===== src/rtl/fir_pkg.sv =====
// Shared definitions for the FIR datapath blocks.
//   FIR_X_W    : FIR input sample width
//   FIR_Y_W    : FIR output sample width (feeds fir_output_decimator)
//   sat_signed : clip a signed value to the range of a signed 'width'-bit word
package fir_pkg;

   localparam int FIR_X_W = 8;
   localparam int FIR_Y_W = 16;

   function automatic logic signed [31:0] sat_signed(input logic signed [31:0] value,
                                                     input int                 width);
      logic signed [31:0] hi;
      logic signed [31:0] lo;
      hi = (32'sd1 <<< (width - 1)) - 32'sd1;
      lo = -(32'sd1 <<< (width - 1));
      if (value > hi) return hi;
      if (value < lo) return lo;
      return value;
   endfunction

endpackage


===== src/rtl/fir_sync_fifo.sv =====
// Single-clock FIFO with wrap-bit pointers, so full means exactly DEPTH entries.
// A push while full is accepted only when a pop happens in the same cycle.
//   clk, reset : clock, asynchronous active-high reset (empties the FIFO)
//   push/wdata : write request and data
//   pop        : read request (ignored while empty)
//   rdata      : head entry (meaningless while empty)
//   full/empty : occupancy status
module fir_sync_fifo #(
   parameter int WIDTH = 9,
   parameter int DEPTH = 4
) (
   input  logic             clk,
   input  logic             reset,
   input  logic             push,
   input  logic [WIDTH-1:0] wdata,
   input  logic             pop,
   output logic [WIDTH-1:0] rdata,
   output logic             full,
   output logic             empty
);

   localparam int AW = $clog2(DEPTH);

   logic [AW:0]      wr_ptr_q, rd_ptr_q;
   logic [WIDTH-1:0] mem_q [DEPTH];
   logic             do_push, do_pop;

   assign empty   = (wr_ptr_q == rd_ptr_q);
   assign full    = (wr_ptr_q[AW] != rd_ptr_q[AW]) &&
                    (wr_ptr_q[AW-1:0] == rd_ptr_q[AW-1:0]);
   assign do_pop  = pop && !empty;
   assign do_push = push && (!full || do_pop);
   assign rdata   = mem_q[rd_ptr_q[AW-1:0]];

   always_ff @(posedge clk or posedge reset) begin
      if (reset) begin
         wr_ptr_q <= '0;
         rd_ptr_q <= '0;
      end else begin
         if (do_push) wr_ptr_q <= wr_ptr_q + (AW+1)'(1);
         if (do_pop)  rd_ptr_q <= rd_ptr_q + (AW+1)'(1);
      end
   end

   // Storage needs no reset: it is only observed through non-empty pointers.
   always_ff @(posedge clk) begin
      if (do_push) mem_q[wr_ptr_q[AW-1:0]] <= wdata;
   end

endmodule


===== src/rtl/fir_output_decimator.sv =====
// Keeps one of every DECIM FIR output samples, rescales it by an arithmetic
// right shift of SHIFT bits, saturates to OUT_W bits and buffers the result
// in a FIFO drained over a valid/ready handshake. Samples arriving while the
// FIFO is full (and not being popped) are dropped and flagged.
//   clk, reset : clock, asynchronous active-high reset
//   y_in       : signed FIR sample, qualified by y_valid
//   d_out      : signed decimated sample at FIFO head (0 while empty)
//   d_valid    : FIFO not empty;  d_ready : consumer accepts d_out
//   sat_flag   : pulse, the sample written this cycle was clipped
//   overflow   : sticky, a decimated sample was dropped
// Build option: define FIR_DEC_ROUND_EN to round half up before the shift;
// otherwise the shift truncates toward -inf.
module fir_output_decimator
   import fir_pkg::*;
#(
   parameter int IN_W       = FIR_Y_W,
   parameter int OUT_W      = 8,
   parameter int SHIFT      = 4,
   parameter int DECIM      = 4,
   parameter int FIFO_DEPTH = 4
) (
   input  logic             clk,
   input  logic             reset,
   input  logic [IN_W-1:0]  y_in,
   input  logic             y_valid,
   output logic [OUT_W-1:0] d_out,
   output logic             d_valid,
   input  logic             d_ready,
   output logic             sat_flag,
   output logic             overflow
);

   localparam int PW = (DECIM > 1) ? $clog2(DECIM) : 1;

`ifdef FIR_DEC_ROUND_EN
   localparam logic [IN_W:0] RND = (IN_W+1)'(1) << (SHIFT - 1);
`else
   localparam logic [IN_W:0] RND = '0;
`endif

   logic [PW-1:0]        phase_q, phase_d;
   logic                 accept;
   logic signed [IN_W:0] ext, shifted;
   logic signed [31:0]   wide, clipped;
   logic                 s1_valid_q, s1_sat_q;
   logic [OUT_W-1:0]     s1_data_q;
   logic                 sat_flag_q, overflow_q;
   logic [OUT_W:0]       fifo_rdata;
   logic                 fifo_full, fifo_empty;
   logic                 pop_fire, wr_ok;
   logic                 unused_sat;

   // Phase 0 is the keep slot, so the first valid sample after reset is kept.
   assign accept = y_valid && (phase_q == '0);

   always_comb begin
      phase_d = phase_q;
      if (y_valid) phase_d = (phase_q == PW'(DECIM - 1)) ? '0 : phase_q + PW'(1);
   end

   // One extra bit of headroom keeps the rounding addend from wrapping.
   always_comb begin
      ext     = $signed({y_in[IN_W-1], y_in} + RND);
      shifted = ext >>> SHIFT;
      wide    = 32'(shifted);
      clipped = sat_signed(wide, OUT_W);
   end

   always_ff @(posedge clk or posedge reset) begin
      if (reset) begin
         phase_q    <= '0;
         s1_valid_q <= 1'b0;
         s1_data_q  <= '0;
         s1_sat_q   <= 1'b0;
      end else begin
         phase_q    <= phase_d;
         s1_valid_q <= accept;
         if (accept) begin
            s1_data_q <= clipped[OUT_W-1:0];
            s1_sat_q  <= (clipped != wide);
         end
      end
   end

   // A full FIFO still takes the write when the head leaves in the same cycle.
   assign pop_fire = d_ready && !fifo_empty;
   assign wr_ok    = s1_valid_q && (!fifo_full || pop_fire);

   fir_sync_fifo #(
      .WIDTH (OUT_W + 1),
      .DEPTH (FIFO_DEPTH)
   ) u_fifo (
      .clk   (clk),
      .reset (reset),
      .push  (s1_valid_q),
      .wdata ({s1_sat_q, s1_data_q}),
      .pop   (d_ready),
      .rdata (fifo_rdata),
      .full  (fifo_full),
      .empty (fifo_empty)
   );

   always_ff @(posedge clk or posedge reset) begin
      if (reset) begin
         sat_flag_q <= 1'b0;
         overflow_q <= 1'b0;
      end else begin
         sat_flag_q <= wr_ok && s1_sat_q;
         overflow_q <= overflow_q || (s1_valid_q && !wr_ok);
      end
   end

   // The stored sat bit is carried with the sample but not exported.
   assign unused_sat = fifo_rdata[OUT_W];

   assign d_valid  = !fifo_empty;
   assign d_out    = fifo_empty ? '0 : fifo_rdata[OUT_W-1:0];
   assign sat_flag = sat_flag_q;
   assign overflow = overflow_q;

endmodule


===== config.mk =====
export PLATFORM = asap7
export DESIGN_NAME = fir_output_decimator
export DESIGN_NICKNAME = d
export VERILOG_FILES = /design/src/rtl/fir_pkg.sv /design/src/rtl/fir_sync_fifo.sv /design/src/rtl/fir_output_decimator.sv
export SDC_FILE = /design/constraint.sdc
export NUM_CORES = 1
export LEC_CHECK = 0
export BUFFER_PORTS_ARGS = -buffer_cell BUFx2_ASAP7_75t_R
export CORE_MARGIN = 3
export CORE_UTILIZATION = 55
export CORNER = WC
export CTS_BUF_LIST = BUFx4_ASAP7_75t_R
export DETAILED_ROUTE_END_ITERATION = 16
export PLACE_DENSITY = 0.84
export SLEW_MARGIN = 20
export SYNTH_ARGS = -nofsm -noshare
export SYNTH_HDL_FRONTEND = slang
export SYNTH_SLANG_ARGS = --single-unit

===== constraint.sdc =====
# times in ps, capacitances in fF
create_clock -name clk -period 495 [get_ports clk]
set_input_delay 148.5 -clock clk [delete_from_list [all_inputs] [get_ports clk]]
set_output_delay 148.5 -clock clk [all_outputs]
set_load 5 [all_outputs]

==> flow_summary.rst <==
.. list-table::
   :header-rows: 1

   * - Metric
     - Value
   * - Result of the run
     - finished, violations left
   * - Violated checks
     - setup timing
   * - Root buffer cell
     - BUFx4
   * - Min-delay worst type
     - reg2reg
   * - Worst Hold End
     - u_fifo.mem_q[2][7]
   * - P per Cell Area
     - approximately 14000 mW/mm2
   * - Area of combinational cells with multiple inputs
     - 16.5 um2
   * - Final hold vios
     - 0
   * - Clock transition time at the flip-flop clock pins of the worst setup and hold paths
     - 42 ps
   * - Cell taking the most area after synthesis
     - DFFHQNx1
   * - Router iterations before antenna repair
     - 4
   * - Insertion delay to the later sink of the worst-skew pair
     - around 83 ps
   * - Slew of the pin with the lowest slew margin
     - about 150 ps
   * - Number of nets in the layout
     - between 300 and 400
   * - Worst vdd ir
     - roughly 3.4 mV
   * - Clock network fraction of design power
     - 0.081
   * - Clock period minus final worst setup slack
     - 549 ps
   * - Area grow syn2layout
     - 16.7%
   * - Remaining design rule violation count
     - 0
   * - Cells taking the most area after synthesis
     - DFFHQNx1 26%, DFFASRHQNx1 21%, OA21x2 8.8%
   * - CTS Sinks
     - 52
   * - Sw power
     - ~0.22 mW
   * - Most frequent cells in the layout
     - 34 x INVx1, 32 x DFFHQNx1, 31 x OA21x2, 30 x BUFx2
   * - Required time worst endpoint
     - about 350 ps
   * - Largest clock skew in the final design
     - approximately 5.6 ps
   * - Routability congestion estimate
     - 0.530
   * - Input/output buffers
     - 26
   * - Mapped Cells
     - about 260
   * - Number of synthesized register bits
     - 52
   * - Reg2reg setup slack
     - approximately 22 ps
   * - Overall power consumption
     - about 0.6 mW
   * - All-Layer GR Usage
     - 0.0414
   * - Initial Util
     - 0.571
   * - Internal power
     - 0.371 mW
   * - Top achievable clock speed
     - approximately 1800 MHz
   * - Category of the worst setup path launch point
     - register
   * - Die width
     - around 14 um
   * - Switching share of power
     - 0.368
   * - Hold Crit Start
     - u_fifo.mem_q[2][7]
   * - H-tree depth reported by CTS
     - 2
   * - Detailed-route wire length per cell
     - 1.80 um
   * - Max transition margin
     - 0.546
   * - Hold Path Stages
     - 1
   * - Buffer depth of the longest clock path
     - 2
   * - Initial detailed-routing violation count
     - 40
   * - Finish-stage setup viols
     - 9
   * - First-pass GRT wire length
     - about 1.1 mm
   * - Remaining antenna violation count after routing
     - 0
   * - Relative contribution of sequential cells to total power
     - 0.361
   * - Sequential share of the synthesized area
     - 0.470
   * - Highest-delay cell along the critical path
     - DFFASRHQNx1
   * - Most frequent standard cell in the layout excluding fill and tap cells
     - INVx1
   * - Count of warnings emitted by yosys
     - 1
   * - Total CTS buffers
     - 5
   * - Die Y-Extent
     - around 14 um
   * - Area of the die
     - 198 um2
   * - Yosys top cell area share
     - 0.259
   * - Cell count of the worst reg-to-reg path
     - 6
   * - Data arrival time of the worst path
     - 400 ps
   * - Largest net degree at the start of global routing
     - 21
   * - Static leakage power
     - approximately 430 nW
   * - Share of the clock period used by the worst path after layout
     - 1.11
   * - Fillcell total
     - around 350
   * - Clock tree from TritonCTS
     - done
   * - Row cnt
     - 29
   * - Crit-path max FO
     - 5
   * - Cell area after technology mapping
     - approximately 36 um2
   * - Post-detail-place hpwl
     - approximately 510 um
   * - GRT overflow
     - 0
   * - Antenna diode instance count
     - 0
   * - Max-cap violations
     - 0
   * - Distinct cell type count after synthesis
     - 24
   * - I/O Pins
     - 31
   * - Worst setup path class
     - reg2out
   * - Synth Area per Inst
     - 0.139 um2
   * - FF+latch area
     - 16.9 um2
   * - Vias/cell
     - ~6.3
   * - Core region area
     - 63.0 um2
   * - Critical R2R Launch
     - u_fifo.wr_ptr_q[2]
   * - Final setup slack of the worst path
     - -53.9 ps
   * - Via count
     - about 2.4k
   * - Proportion of layout cells with a drive suffix above 1
     - 0.373
   * - Combinational Power Share
     - 0.557
   * - Unrepaired setup endpoints after global routing
     - yes
   * - Vias in the first global route
     - roughly 2.2k
   * - Delay of the slowest cell on the worst path
     - 121 ps
   * - Endpoint of the lowest-slack register-to-register path
     - u_fifo.mem_q[0][1]
   * - Hold buffer count at cts
     - 0
   * - Critical Path, Cell by Cell
     - XOR2x2 > OR3x2 > OA21x2 > BUFx6f
   * - Number of slew-limit violations in the final report
     - 0
   * - Worst slack after detailed placement
     - slightly above 10 ps
   * - Worst Setup End Kind
     - primary output
   * - Aggregate routed wire length
     - approximately 670 um
[registers in the layout, indices dropped and copies added, names as in the netlist]
register	cells
u_fifo.wr_ptr_q	3
s1_sat_q	1
sat_flag	1
overflow	1
u_fifo.mem_q	32
phase_q	2
s1_data_q	8
u_fifo.rd_ptr_q	3
s1_valid_q	1
[worst max-delay path by stage]
stage,depth (start not counted),startpoint,slack [ps],to
2_1_floorplan,4,u_fifo.rd_ptr_q[0],16,d_out[0]
5_1_grt,4,u_fifo.rd_ptr_q[1],-62,d_out[5]
4_1_cts,4,u_fifo.rd_ptr_q[1],-56,d_out[6]
3_3_place_gp,4,u_fifo.rd_ptr_q[2],18,d_out[5]
3_5_place_dp,4,u_fifo.rd_ptr_q[2],10,d_out[5]
6_report,4,u_fifo.rd_ptr_q[1],-54,d_out[5]
[through the flow]
step | cells | hold WS, ps | utilization | setup TNS (ps) | instance area, um2
floorplan | 277 | 75.8 | - | 0 | 36.8
global placement | 361 | 78.5 | 0.639 | 0 | 40.3
detailed placement | 361 | 79.2 | 0.639 | 0 | 40.3
CTS | 372 | 79.0 | 0.666 | -476 | 41.9
global route | 372 | 81.9 | 0.667 | -523 | 42.0
finish | 372 | 78.9 | 0.667 | -442 | 42.0
[layer usage]
layer  wire (um)  global-route usage
M2           236              0.0801
M3           337              0.0876
M4            75              0.0186
M5            20              0.0141
M6             0                   0
M7             0                   0
[power by group through the flow]
| stage | sequential, mW | clock (mW) | combinational (mW) |
|---|---|---|---|
| 2_1_floorplan | 0.214 | 0 | 0.242 |
| 5_1_grt | 0.215 | 0.0504 | 0.344 |
| 4_1_cts | 0.212 | 0.0476 | 0.329 |
| 3_3_place_gp | 0.215 | 0 | 0.286 |
| 3_5_place_dp | 0.217 | 0 | 0.291 |
| 6_report | 0.212 | 0.0477 | 0.327 |
[cells in the mapped netlist]
cell and number:
AND4x1 2, DFFHQNx1 32, AOI21x1 19, DFFASRHQNx1 20, NAND2x1 17, NOR2x1 2
OA21x2 31, NAND3x1 1, INVx1 35, XOR2x2 3, AOI22x1 1, XNOR2x2 6
OAI21x1 1, BUFx6f 2, AND3x1 22, BUFx2 11, OA211x2 16, AO21x1 22
XOR2x1 1, OR4x1 2, NAND2x2 4, AND2x2 6, TIEHIx1 1, OR3x1 1
[kinds of logic after synthesis]
| family | Yosys count | share of synthesized area |
|---|---|---|
| xor gates and xnor gates | 10 | 0.0450 |
| other | 1 | 0.00122 |
| DFF | 52 | 0.470 |
| and+or+nand+nor | 57 | 0.149 |
| buffers and inverters | 48 | 0.0729 |
| AOI/OAI and AO/OA | 90 | 0.262 |
[worst max-delay path: cells and delay by family, from the launching register on]
family                 cells  cell delay [ps]
flip-flops                 1              121
AND/OR/NAND/NOR            1               67
XOR/XNOR                   1               58
AO/OA/AOI/OAI              1               38
buffers and inverters      1               31
[timing repair]
item	in CTS	in global routing
setup endpoints to repair	9	9
resized for setup	29	3
pin swaps	3	2
cloned	1	0
setup buffers	2	0
[cell type report]
class | count | area share
inverter | 35 | 0.0368
sequential | 52 | 0.403
timing repair buffer | 41 | 0.0889
tap | 58 | 0.0403
clock inverter | 2 | 0.00312
clock buffer | 6 | 0.0146
multi-input combinational | 158 | 0.393
tie | 20 | 0.0208
(Power assumes the default switching activity.)
